File: src/rtl/serial_pattern_tx_pkg.sv
// rtl/serial_pattern_tx_pkg.sv - shared types and constants for the serial pattern transmitter
package serial_pattern_tx_pkg;

  typedef enum logic [1:0] {IDLE, SHIFT, GAP} state_t;

  localparam int GAP_W     = 4;
  localparam int WIDTH_MIN = 2;
  localparam int WIDTH_MAX = 32;
  localparam int GAP_MIN   = 0;
  localparam int GAP_MAX   = 15;

  function automatic bit params_ok(input int width, input int gap);
    return (width >= WIDTH_MIN) && (width <= WIDTH_MAX) &&
           (gap >= GAP_MIN) && (gap <= GAP_MAX);
  endfunction

endpackage

File: src/rtl/serial_pattern_tx_if.sv
// rtl/serial_pattern_tx_if.sv - word-in / bit-out bus of the transmitter
// SERIAL_PATTERN_TX_EXP_HITS_EN adds the exp_hits signal.
interface serial_pattern_tx_if #(parameter int WIDTH = 8);

  logic [WIDTH-1:0] inp;
  logic             in_valid;
  logic             in_ready;
  logic             outp;
  logic             out_valid;
  logic             done;

`ifdef SERIAL_PATTERN_TX_EXP_HITS_EN
  logic [$clog2(WIDTH)-1:0] exp_hits;

  modport master (output inp, in_valid, input in_ready, outp, out_valid, done, exp_hits);
  modport slave  (input inp, in_valid, output in_ready, outp, out_valid, done, exp_hits);
`else
  modport master (output inp, in_valid, input in_ready, outp, out_valid, done);
  modport slave  (input inp, in_valid, output in_ready, outp, out_valid, done);
`endif

endinterface

File: src/rtl/serial_pattern_tx_pair_count.sv
// rtl/serial_pattern_tx_pair_count.sv - counts overlapping equal adjacent bit pairs in a word
module pair_count #(
  parameter int WIDTH = 8
) (
  input  logic [WIDTH-1:0]         w,
  output logic [$clog2(WIDTH)-1:0] count
);

  localparam int CW = $clog2(WIDTH);

  logic [WIDTH-2:0] eq;

  assign eq = ~(w[WIDTH-1:1] ^ w[WIDTH-2:0]);

  always_comb begin
    count = '0;
    for (int i = 0; i < WIDTH - 1; i++) begin
      count = count + CW'(eq[i]);
    end
  end

endmodule

File: src/rtl/serial_pattern_tx.sv
// rtl/serial_pattern_tx.sv - MSB-first serial transmitter with alternating idle pattern
// SERIAL_PATTERN_TX_EXP_HITS_EN adds exp_hits (equal-pair count of the accepted word).
module serial_pattern_tx
  import serial_pattern_tx_pkg::*;
#(
  parameter int WIDTH = 8,
  parameter int GAP   = 1
) (
  input logic              clk,
  input logic              rst,
  serial_pattern_tx_if.slave bus
);

  localparam int BW = $clog2(WIDTH);

  if (!params_ok(WIDTH, GAP)) begin : g_bad_params
    $error("serial_pattern_tx: WIDTH or GAP out of range");
  end

  state_t            state, state_n;
  logic [WIDTH-2:0]  shreg, shreg_n;
  logic [BW-1:0]     bit_cnt, bit_cnt_n;
  logic [GAP_W-1:0]  gap_cnt, gap_cnt_n;
  logic              outp_q, outp_n;
  logic              out_valid_q, out_valid_n;
  logic              done_q, done_n;
  logic              in_ready;
  logic              accept;

  always_ff @(posedge clk) begin
    if (!rst) begin
      state       <= IDLE;
      shreg       <= '0;
      bit_cnt     <= '0;
      gap_cnt     <= '0;
      outp_q      <= 1'b0;
      out_valid_q <= 1'b0;
      done_q      <= 1'b0;
    end else begin
      state       <= state_n;
      shreg       <= shreg_n;
      bit_cnt     <= bit_cnt_n;
      gap_cnt     <= gap_cnt_n;
      outp_q      <= outp_n;
      out_valid_q <= out_valid_n;
      done_q      <= done_n;
    end
  end

  // Idle and gap cycles invert the previous bit, so leaving a word never forms a pair.
  always_comb begin
    state_n     = state;
    shreg_n     = shreg;
    bit_cnt_n   = bit_cnt;
    gap_cnt_n   = gap_cnt;
    outp_n      = ~outp_q;
    out_valid_n = 1'b0;
    done_n      = 1'b0;
    in_ready    = 1'b0;

    case (state)
      IDLE: begin
        in_ready = 1'b1;
      end
      SHIFT: begin
        if (bit_cnt == '0) begin
          in_ready = (GAP == 0);
          if (GAP > 0) begin
            state_n   = serial_pattern_tx_pkg::GAP;
            gap_cnt_n = GAP_W'(GAP - 1);
          end else begin
            state_n = IDLE;
          end
        end else begin
          outp_n      = shreg[WIDTH-2];
          shreg_n     = shreg << 1;
          bit_cnt_n   = bit_cnt - BW'(1);
          out_valid_n = 1'b1;
          done_n      = (bit_cnt == BW'(1));
        end
      end
      serial_pattern_tx_pkg::GAP: begin
        if (gap_cnt == '0) begin
          state_n = IDLE;
        end else begin
          gap_cnt_n = gap_cnt - GAP_W'(1);
        end
      end
      default: begin
        state_n = IDLE;
      end
    endcase

    accept = bus.in_valid && in_ready;
    if (accept) begin
      state_n     = SHIFT;
      shreg_n     = bus.inp[WIDTH-2:0];
      outp_n      = bus.inp[WIDTH-1];
      bit_cnt_n   = BW'(WIDTH - 1);
      out_valid_n = 1'b1;
      done_n      = 1'b0;
    end
  end

  assign bus.in_ready  = in_ready;
  assign bus.outp      = outp_q;
  assign bus.out_valid = out_valid_q;
  assign bus.done      = done_q;

`ifdef SERIAL_PATTERN_TX_EXP_HITS_EN
  logic [BW-1:0] hits_c;
  logic [BW-1:0] exp_hits_q;

  pair_count #(.WIDTH(WIDTH)) u_pair_count (
    .w     (bus.inp),
    .count (hits_c)
  );

  always_ff @(posedge clk) begin
    if (!rst) begin
      exp_hits_q <= '0;
    end else if (accept) begin
      exp_hits_q <= hits_c;
    end
  end

  assign bus.exp_hits = exp_hits_q;
`endif

endmodule

File: src/flat_wrapper.sv
// flat-port wrapper written by rule: the top's interface ports become plain ports
module serial_pattern_tx_flat import serial_pattern_tx_pkg::*;
#(
  parameter int WIDTH = 8,
  parameter int GAP   = 1
)
  (clk, rst, bus_inp, bus_in_valid, bus_in_ready, bus_outp, bus_out_valid, bus_done);
  serial_pattern_tx_if #(.WIDTH(WIDTH)) bus_i ();
  input logic clk;
  input logic rst;
  input wire logic [$bits(bus_i.inp)-1:0] bus_inp;
  input wire logic [$bits(bus_i.in_valid)-1:0] bus_in_valid;
  output wire logic [$bits(bus_i.in_ready)-1:0] bus_in_ready;
  output wire logic [$bits(bus_i.outp)-1:0] bus_outp;
  output wire logic [$bits(bus_i.out_valid)-1:0] bus_out_valid;
  output wire logic [$bits(bus_i.done)-1:0] bus_done;
  assign bus_i.inp = bus_inp;
  assign bus_i.in_valid = bus_in_valid;
  assign bus_in_ready = bus_i.in_ready;
  assign bus_outp = bus_i.outp;
  assign bus_out_valid = bus_i.out_valid;
  assign bus_done = bus_i.done;
  serial_pattern_tx #(.WIDTH(WIDTH), .GAP(GAP)) u_core (.clk(clk), .rst(rst), .bus(bus_i));
endmodule
File: config.mk
export PLATFORM = ihp-sg13g2
export DESIGN_NAME = serial_pattern_tx_flat
export DESIGN_NICKNAME = d
export VERILOG_FILES = /design/src/rtl/serial_pattern_tx_pkg.sv /design/src/rtl/serial_pattern_tx_if.sv /design/src/rtl/serial_pattern_tx_pair_count.sv /design/src/rtl/serial_pattern_tx.sv /design/src/flat_wrapper.sv
export SDC_FILE = /design/constraint.sdc
export NUM_CORES = 1
export LEC_CHECK = 0
export BUFFER_PORTS_ARGS = -buffer_cell sg13g2_buf_2
export CORE_AREA = 24 24 87 90
export CTS_CLUSTER_SIZE = 4
export DETAILED_ROUTE_END_ITERATION = 12
export DIE_AREA = 0 0 111 114
export GPL_TIMING_DRIVEN = 0
export MAX_ROUTING_LAYER = Metal4
export REMOVE_ABC_BUFFERS = 1
export SKIP_LAST_GASP = 1
export SLEW_MARGIN = 20
export SYNTH_ARGS = -nofsm -noshare
export SYNTH_HDL_FRONTEND = slang
export SYNTH_SLANG_ARGS = --single-unit
File: constraint.sdc
create_clock -name clk -period 2.4 [get_ports clk]
set_input_delay 0.24 -clock clk [delete_from_list [all_inputs] [get_ports clk]]
set_output_delay 0.24 -clock clk [all_outputs]
set_load 0.005 [all_outputs]
Word level (Yosys, flattened, before mapping)
Cells that the tools add are included.
- bits in registers: 19
- input port bits: 11
- logic and storage cells: 56
- $add $sub $neg: 2
- equality and inequality tests: 10
- muxes and demuxes: 20
- bitwise logic cells: 4
- reductions and logical operators: 12
- operators by type and width (cell ; number):
    two-way mux 7 bit ; 3
    two-way mux 3 bit ; 3
    AND reduction 3 bit ; 3
    two-way mux 1 bit ; 8
    two-way mux 4 bit ; 2
    != test 2 x 1 -> 1 bit (second input constant) ; 4
    case mux 4 bit (2 select lines) ; 1
    != test 3 x 1 -> 1 bit (second input constant) ; 2
    case mux 2 bit (3 select lines) ; 1
    zero test 4 bit ; 1
    two-way mux 2 bit ; 2
    inverter 1 bit ; 4
    nonzero test 2 bit ; 2
    OR reduction 4 bit ; 1
    subtractor 4 x 1 -> 4 bit (second input constant) ; 1
    == test 3 x 1 -> 1 bit (second input constant) ; 1
    zero test 3 bit ; 1
    subtractor 3 x 1 -> 3 bit (second input constant) ; 1
    == test 2 x 1 -> 1 bit (second input constant) ; 1
    == test 2 bit (second input constant) ; 1
    zero test 2 bit ; 1
    != test 2 bit (second input constant) ; 1
    AND reduction 2 bit ; 1
    OR reduction 2 bit ; 1
    logical AND 1 bit ; 1

Logic depth before layout (Yosys ltp)
Gate-level depths: netlist (run 1).
- depth after elaboration: 5
- gate-level depth with buffers: 5
- depth with buffers taken out: 4

Worst setup path before layout (run 1)
Ideal clock, no wire load.
- path type: reg2reg
- from: register u_core.bit_cnt[0]
- to: register u_core.shreg[0]
- library setup time: 0.126 ns
- data arrival time: 0.742 ns
- required time: 2.274 ns
- slack: 1.533 ns
- cell stages (with the launch flop): 6
- buffers on the path: 1
- clock period less this slack: 0.867 ns
- cell sequence: dfrbpq_1 nor3_2 nand2b_1 buf_8 nand3_1 a21oi_1
- longest elaborated chain between the ends: 3
- RTL lines (element ; RTL line ; text):
    start: declaration ; serial_pattern_tx.sv:22 ; logic [BW-1:0] bit_cnt, bit_cnt_n;
    start signal: assignment ; serial_pattern_tx.sv:42 ; bit_cnt <= bit_cnt_n;
    zero test 3 bit ; serial_pattern_tx.sv:66 ; if (bit_cnt == '0) begin
    != test 2 x 1 -> 1 bit (no source line) ; - ;
    AND reduction 2 bit (no source line) ; - ;
    end signal: assignment ; serial_pattern_tx.sv:41 ; shreg <= shreg_n;
    end: declaration ; serial_pattern_tx.sv:21 ; logic [WIDTH-2:0] shreg, shreg_n;
No other way between the ends.
A chain may end at the register's enable or synchronous reset.

Worst setup path after layout (run 1)
Same ends and word-level chain as after synthesis.

==> results of run 1 <==
[layer usage]
| metal | vias up | part of all wire | track usage |
|---|---|---|---|
| Metal2 | 322 | 0.55 | 0.08484 |
| Metal1 | 438 | - | - |
| Metal5 | - | 0 | - |
| Metal3 | 4 | 0.45 | 0.05229 |
| Metal4 | 0 | 0.0018 | 0 |
[how the worst max path moves through the flow]
stage,from,endpoint,slack [ps]
4_1_cts,u_core.bit_cnt[0]$_SDFFE_PN0P_,u_core.shreg[0]$_SDFFE_PN0P_,1290
5_1_grt,u_core.bit_cnt[0]$_SDFFE_PN0P_,u_core.shreg[0]$_SDFFE_PN0P_,1190
2_1_floorplan,u_core.state[0]$_SDFFE_PN0P_,u_core.shreg[1]$_SDFFE_PN0P_,1510
3_3_place_gp,u_core.state[0]$_SDFFE_PN0P_,u_core.shreg[5]$_SDFFE_PN0P_,1340
6_report,u_core.bit_cnt[0]$_SDFFE_PN0P_,u_core.shreg[0]$_SDFFE_PN0P_,1290
3_5_place_dp,rst,u_core.bus.outp$_SDFF_PN0_,1230
[where the power goes]
| group | switching (uW) | internal (uW) |
|---|---|---|
| clock | 67.3 | 42.6 |
| sequential | 8.88 | 455 |
| combinational | 44.0 | 27.9 |
[layout by cell type, fill, tap and decap left out, drive strengths merged]
cell | Yosys | layout
o21ai | 16 | 16
nor2b | 2 | 2
inv | 6 | 7
a21oi | 14 | 14
nand2b | 3 | 3
nor4 | 3 | 3
nor3 | 6 | 6
nand3 | 7 | 7
nor2 | 7 | 7
dfrbpq | 19 | 19
or3 | 1 | 1
and2 | 2 | 2
nand4 | 1 | 1
nand2 | 7 | 7
a221oi | 1 | 1
or4 | 1 | 1
buf | 3 | 25
tiehi | 1 | 19
or2 | 2 | 2
[metrics by stage]
stage	setup slack [ps]	power, uW	cells	instance area, um^2
floorplan	1512	514.3	117	1776
global placement	1339	537.3	131	1903
detailed placement	1231	542.7	137	1947
CTS	1292	650.0	143	1998
global route	1185	674.1	143	1998
finish	1294	645.9	143	1998
[worst reg2reg max path: cells and delay by family (launching register included)]
kind | cells | stage delay (ps)
simple gates | 3 | 480
compound gates | 1 | 90
buf+inv | 1 | 170
flops | 1 | 230
[state kept, by name, indices dropped and copies added, names as in the netlist]
name / cells
u_core.bit_cnt: 3
u_core.bus.out_valid: 1
u_core.gap_cnt: 4
u_core.bus.outp: 1
u_core.bus.done: 1
u_core.shreg: 7
u_core.state: 2
[layout make-up]
type / instances / area [um^2]
fillers: 223 / 1805
tie cells: 19 / 137.9
clock inverters: 1 / 5.443
inverters: 6 / 32.66
flip-flops and latches: 19 / 930.8
multi-input cells: 73 / 675.0
clock buffers: 5 / 45.36
repair buffers: 20 / 170.6
[cells by family after synthesis]
| kind of cell | Yosys count |
|---|---|
| simple gates | 42 |
| other cells | 1 |
| flops | 19 |
| compound gates | 31 |
| buf+inv | 9 |
==> impl_metrics.toml, run 1 <==
[global_routing]
grt_max_degree = 9
grt_antenna_before_repair = 0
grt_overflow_total = 0
grt_pass1_wl_mm = 4.442
grt_pass1_vias = 763
track_usage = 0.04641

[die]
fp.dieW_um = 111
initial_core_util = 0.4447
io_pins = 15
taps = 0
dieArea_um2 = 12650
rows = 16
dieHeight_um = 114
design.core.area_um2 = 3803

[drt]
wl_metal2_mm = 1.530
metal3_length_mm = 1.270
postRouteAntennaNets = 0
drt-initial-drc-count = 34
routed_wl_mm = 2.807
vias = 764
firstDrtPassIters = 4
route.detailed.wl_per_inst_um = 19.63
via_per_inst = 5.343
drc = 0
wl_metal4_um = 5

[final_layout]
drive_gt1_frac = 0.1538
post-route-util = 0.5253
nets = 155
diodes = 0
area_growth_pct = 18.13

[clocking]
cts_buffer_depth = 2
clkTransAtPathRegs_ps = 60
postCtsSetupRepairBufs = 0
numClockSinks = 19
cts_tree = "built"
h-tree-depth = 2
ctsResizeCount = 0
cts-root-buf = "buf_2"
tritoncts.num_buffers = 5
worst_skew_pair.late_latency_ps = 190
holdBufCountCts = 0

[sta]
maxSlewViolCount = 0
fin_crit_ps = 1106
grt_setup_unrepaired = "no"
fin_crit_sh = 0.4610
slew_headroom = 0.9044
setup_violations = 0
fin_hold_ws_ps = 219.0
drv_fanout = 0
fin_tns_setup_ps = 0
tightest_slew_ps = 239.8
clock.fmax_mhz = 903.8
hold_viol = 0
fin_worst_skew_ps = 4.960

[logic_synthesis]
synth_largest_area_cell = "dfrbpq_1"
synth.most_common_cell = "dfrbpq_1"
yosys.area.top_type_share = 0.5504
synthTopCellsByArea = "dfrbpq_1 (55%), o21ai_1 (8.6%), a21oi_1 (7.5%), nand3_1 (3.8%), nor2_1 (3.0%)"
synth-seq-cells = 19
seq_area_frac_synth = 0.5504
synthTopCellsByCount = "dfrbpq_1 (19), o21ai_1 (16), a21oi_1 (14)"
syn_area_per_cell_um2 = 16.58
synth_comb_area_leader = "simple AND/OR/NAND/NOR gates"
ys_types = 24
muxShareOfSynthArea = 0
synth_xor_area_frac = 0
synth-main-ff-cell = "dfrbpq_1"
synth_compound_area_frac = 0.1695
synthCells = 102
yosys_warnings = 1
syn-cell-area_um2 = 1691
synth-simple-area-share = 0.2296

[hold_path]
worstHoldStart = "bus_in_valid"
worst_hold_path.num_cells = 2
hold_path.class = "input port to flip-flop"
min_to = "u_core.state[1]$_SDFFE_PP0P_"

[critical_path]
r2r_slack_ps = 1290
critPathMaxFanout = 8
path_delay_family = "simple AND/OR/NAND/NOR gates"
worstPathCellList = "nor3_2 -> nand2b_1 -> buf_1 -> nand3_1 -> a21oi_1"
r2r_cells = 5
r2r-start = "u_core.bit_cnt[0]$_SDFFE_PN0P_"
worst_setup_path_end_kind = "flip-flop"
max_stage_delay_ps = 230
slowest_stage = "dfrbpq_1"
r2r-end = "u_core.shreg[0]$_SDFFE_PN0P_"
worst_ep_required_time_ps = 2470
crit_buf_inv = 1
path_depth = 5
crit_arrival_ps = 1180
path_class = "flip-flop to flip-flop"
start_kind = "flip-flop"

[pwr]
power_density_nw_per_um2 = 323.3
leakagePower_uw = 0.1193
peakVddDrop_v = 0.003518

[job]
maxCapViolCount = 0

[placed_design]
gp_congestion = 0.5920
dpl.hpwl_mm = 2.149
portBuffers = 14

[status]
status = "finished, final reports clean"
(Power assumes the default switching activity.)
==> run 2, diff against run 1 <==
--- a/config.mk
+++ b/config.mk
@@ -5,6 +5,7 @@
 export SDC_FILE = /design/constraint.sdc
 export NUM_CORES = 1
 export LEC_CHECK = 0
+export ABC_AREA = 1
 export BUFFER_PORTS_ARGS = -buffer_cell sg13g2_buf_2
 export CORE_AREA = 24 24 87 90
 export CTS_CLUSTER_SIZE = 4
@@ -12,6 +13,7 @@
 export DIE_AREA = 0 0 111 114
 export GPL_TIMING_DRIVEN = 0
 export MAX_ROUTING_LAYER = Metal4
+export PLACE_DENSITY = 0.67
 export REMOVE_ABC_BUFFERS = 1
 export SKIP_LAST_GASP = 1
 export SLEW_MARGIN = 20
==> constraint.sdc (replaced) <==
create_clock -name clk -period 1.1 [get_ports clk]
set_input_delay 0.11 -clock clk [delete_from_list [all_inputs] [get_ports clk]]
set_output_delay 0.11 -clock clk [all_outputs]
set_load 0.005 [all_outputs]
==> impl_metrics.toml, run 2 <==
[global_routing]
grt_max_degree = 9
track_usage = 0.05181
grt_pass1_vias = 847
grt_pass1_wl_mm = 4.917
grt_overflow_total = 0
grt_antenna_before_repair = 0

[drt]
drt-initial-drc-count = 37
route.detailed.wl_per_inst_um = 18.71
drc = 0
postRouteAntennaNets = 0
firstDrtPassIters = 4
via_per_inst = 5.088
vias = 814
routed_wl_mm = 2.993

[clocking]
clkTransAtPathRegs_ps = 70
worst_skew_pair.late_latency_ps = 200
numClockSinks = 19
cts_buffer_depth = 2
holdBufCountCts = 0
cts_tree = "built"
tritoncts.num_buffers = 5
h-tree-depth = 2
cts-root-buf = "buf_2"

[logic_synthesis]
ys_types = 19
syn-cell-area_um2 = 1782
seq_area_frac_synth = 0.5224
synth_largest_area_cell = "dfrbpq_1"
synth-seq-cells = 19
yosys_warnings = 1
yosys.area.top_type_share = 0.5224
synthCells = 118
synthTopCellsByCount = "nand2_1 (23), a21oi_1 (19), dfrbpq_1 (19)"
synth-main-ff-cell = "dfrbpq_1"
synth.most_common_cell = "nand2_1"
synthTopCellsByArea = "dfrbpq_1 (52%), a21oi_1 (9.7%), nand2_1 (9.4%), nor2b_1 (6.1%), nand3_1 (3.6%)"
syn_area_per_cell_um2 = 15.10

[placed_design]
gp_congestion = 0.5904
placed_area_um2 = 2061
placedCellCount = 153
portBuffers = 14
dpl.hpwl_mm = 2.279

[die]
dieArea_um2 = 12650
taps = 0
io_pins = 15
design.core.area_um2 = 3803
fp.dieW_um = 111
dieHeight_um = 114
initial_core_util = 0.4685
rows = 16

[critical_path]
crit_start = "u_core.state[0]$_SDFFE_PN0P_"
cp-endpoint = "u_core.shreg[3]$_SDFFE_PN0P_"
max_stage_delay_ps = 220
r2r-start = "u_core.state[0]$_SDFFE_PN0P_"
slowest_stage = "dfrbpq_2"
r2r_slack_ps = 70
crit_arrival_ps = 1120
path_depth = 10
crit_buf_inv = 4
r2r-end = "u_core.shreg[3]$_SDFFE_PN0P_"
r2r_cells = 10
path_class = "flip-flop to flip-flop"
worstPathCellList = "nor2_2 -> nand2_2 -> buf_4 -> inv_8 -> buf_4 -> nor2_2 -> buf_1 -> nor2_2 -> nand2_2 -> nand2_2"
worst_ep_required_time_ps = 1180
critPathMaxFanout = 8
start_kind = "flip-flop"
worst_setup_path_end_kind = "flip-flop"
path_delay_family = "simple AND/OR/NAND/NOR gates"

[pwr]
peakVddDrop_v = 0.005298
power_density_nw_per_um2 = 675.4
leakagePower_uw = 0.1104

[final_layout]
fill_cells = 229
regMostFlops = "u_core.shreg"
diodes = 0
drive_gt1_frac = 0.2313
largest_register_ffs = 7
top_regs = "u_core.shreg x7, u_core.gap_cnt x4, u_core.bit_cnt x3"
fin_area_um2 = 2137
final_common_cell = "nand2_1"
fin_cells = 160
area_growth_pct = 19.96
mostFrequentLayoutCells = "nand2_1 (23), a21oi_1 (19), buf_2 (19), tiehi (19), dfrbpq_1 (17)"
nets = 172

[sta]
setup_violations = 0
drv_fanout = 0
fin_crit_ps = 1032
maxSlewViolCount = 0
slew_headroom = 0.9158
hold_viol = 0
tightest_slew_ps = 211.2
clock.fmax_mhz = 968.8
fin_worst_skew_ps = 9.427
fin_crit_sh = 0.9383

[job]
maxCapViolCount = 0

[status]
status = "finished, final reports clean"

[hold_path]
hold_path.class = "input port to flip-flop"
worst_hold_path.num_cells = 3
run 2: cell count changes in the layout (fill, tap and decap cells not counted), moves of 4 or more:
cell / previous run / this run
nand2_1: 6 / 23
o21ai_1: 16 / 3
nor2b_1: 2 / 12
a21oi_1: 14 / 19
nor2_2: 0 / 5
nor3_1: 5 / 0
nand2_2: 1 / 5
run 2: cell families after synthesis:
kind of cell	synth area share
compound gates	0.1202
xor+xnor	0.008147
buf+inv	0.04990
flops	0.5224
other cells	0.004073
simple gates	0.2953
run 2: how the worst min path moves through the flow:
| stage | from | to |
|---|---|---|
| after floorplan | rst | u_core.gap_cnt[0]$_SDFFE_PN0P_ |
| after global placement | u_core.bit_cnt[1]$_SDFFE_PN0P_ | u_core.bus.done$_SDFF_PP0_ |
| after detailed placement | u_core.bit_cnt[1]$_SDFFE_PN0P_ | u_core.bus.done$_SDFF_PP0_ |
| after CTS | bus_inp[7] | u_core.bus.outp$_SDFF_PN0_ |
| after global routing | bus_inp[7] | u_core.bus.outp$_SDFF_PN0_ |
| final | bus_inp[0] | u_core.shreg[0]$_SDFFE_PN0P_ |
run 2: worst register-to-register path, delay by kind of cell (launching register included):
family	cells	stage delay [ps]
buf+inv	4	350
flops	1	220
simple gates	6	360
run 2: routing by layer:
| layer | vias up | track usage | wire [um] |
|---|---|---|---|
| Metal3 | 10 | 0.05570 | 1186 |
| Metal2 | 343 | 0.09834 | 1764 |
| Metal4 | 0 | 0 | 43 |
| Metal1 | 461 | - | - |
| Metal5 | - | - | 0 |
run 2: area by class of cell:
type,count,area (um^2),share of cell area
tie,19,137.9,0.06452
inverter,12,81.65,0.03820
multi-input combinational,85,754.8,0.3531
sequential,19,934.4,0.4372
clock buffer,5,45.36,0.02122
timing repair buffer,19,177.8,0.08319
clock inverter,1,5.443,0.002547
run 2: power breakdown:
part	internal (uW)	switching (uW)	total, uW
Combinational	78.8	105	184
Clock	93.3	156	250
Sequential	992	18.6	1010
Total	1160	280	1440
run 2: repair_timing:
item	in CTS	in global routing
resized for setup	2	4
setup buffers	0	1
setup endpoints to repair	12	9
pin swaps	1	1
run 2: per-stage QoR:
stage	hold slack (ps)	power, uW	worst slack (ps)	TNS, ps	util
6_report	82.86	1444	67.84	0	0.5620
3_5_place_dp	282.0	1201	-110.4	-759.0	0.5420
2_1_floorplan	195.6	1144	314.6	0	-
5_1_grt	48.42	1513	-3.445	-3.445	0.5620
3_3_place_gp	277.7	1193	183.8	0	0.5344
4_1_cts	79.16	1444	3.744	0	0.5563
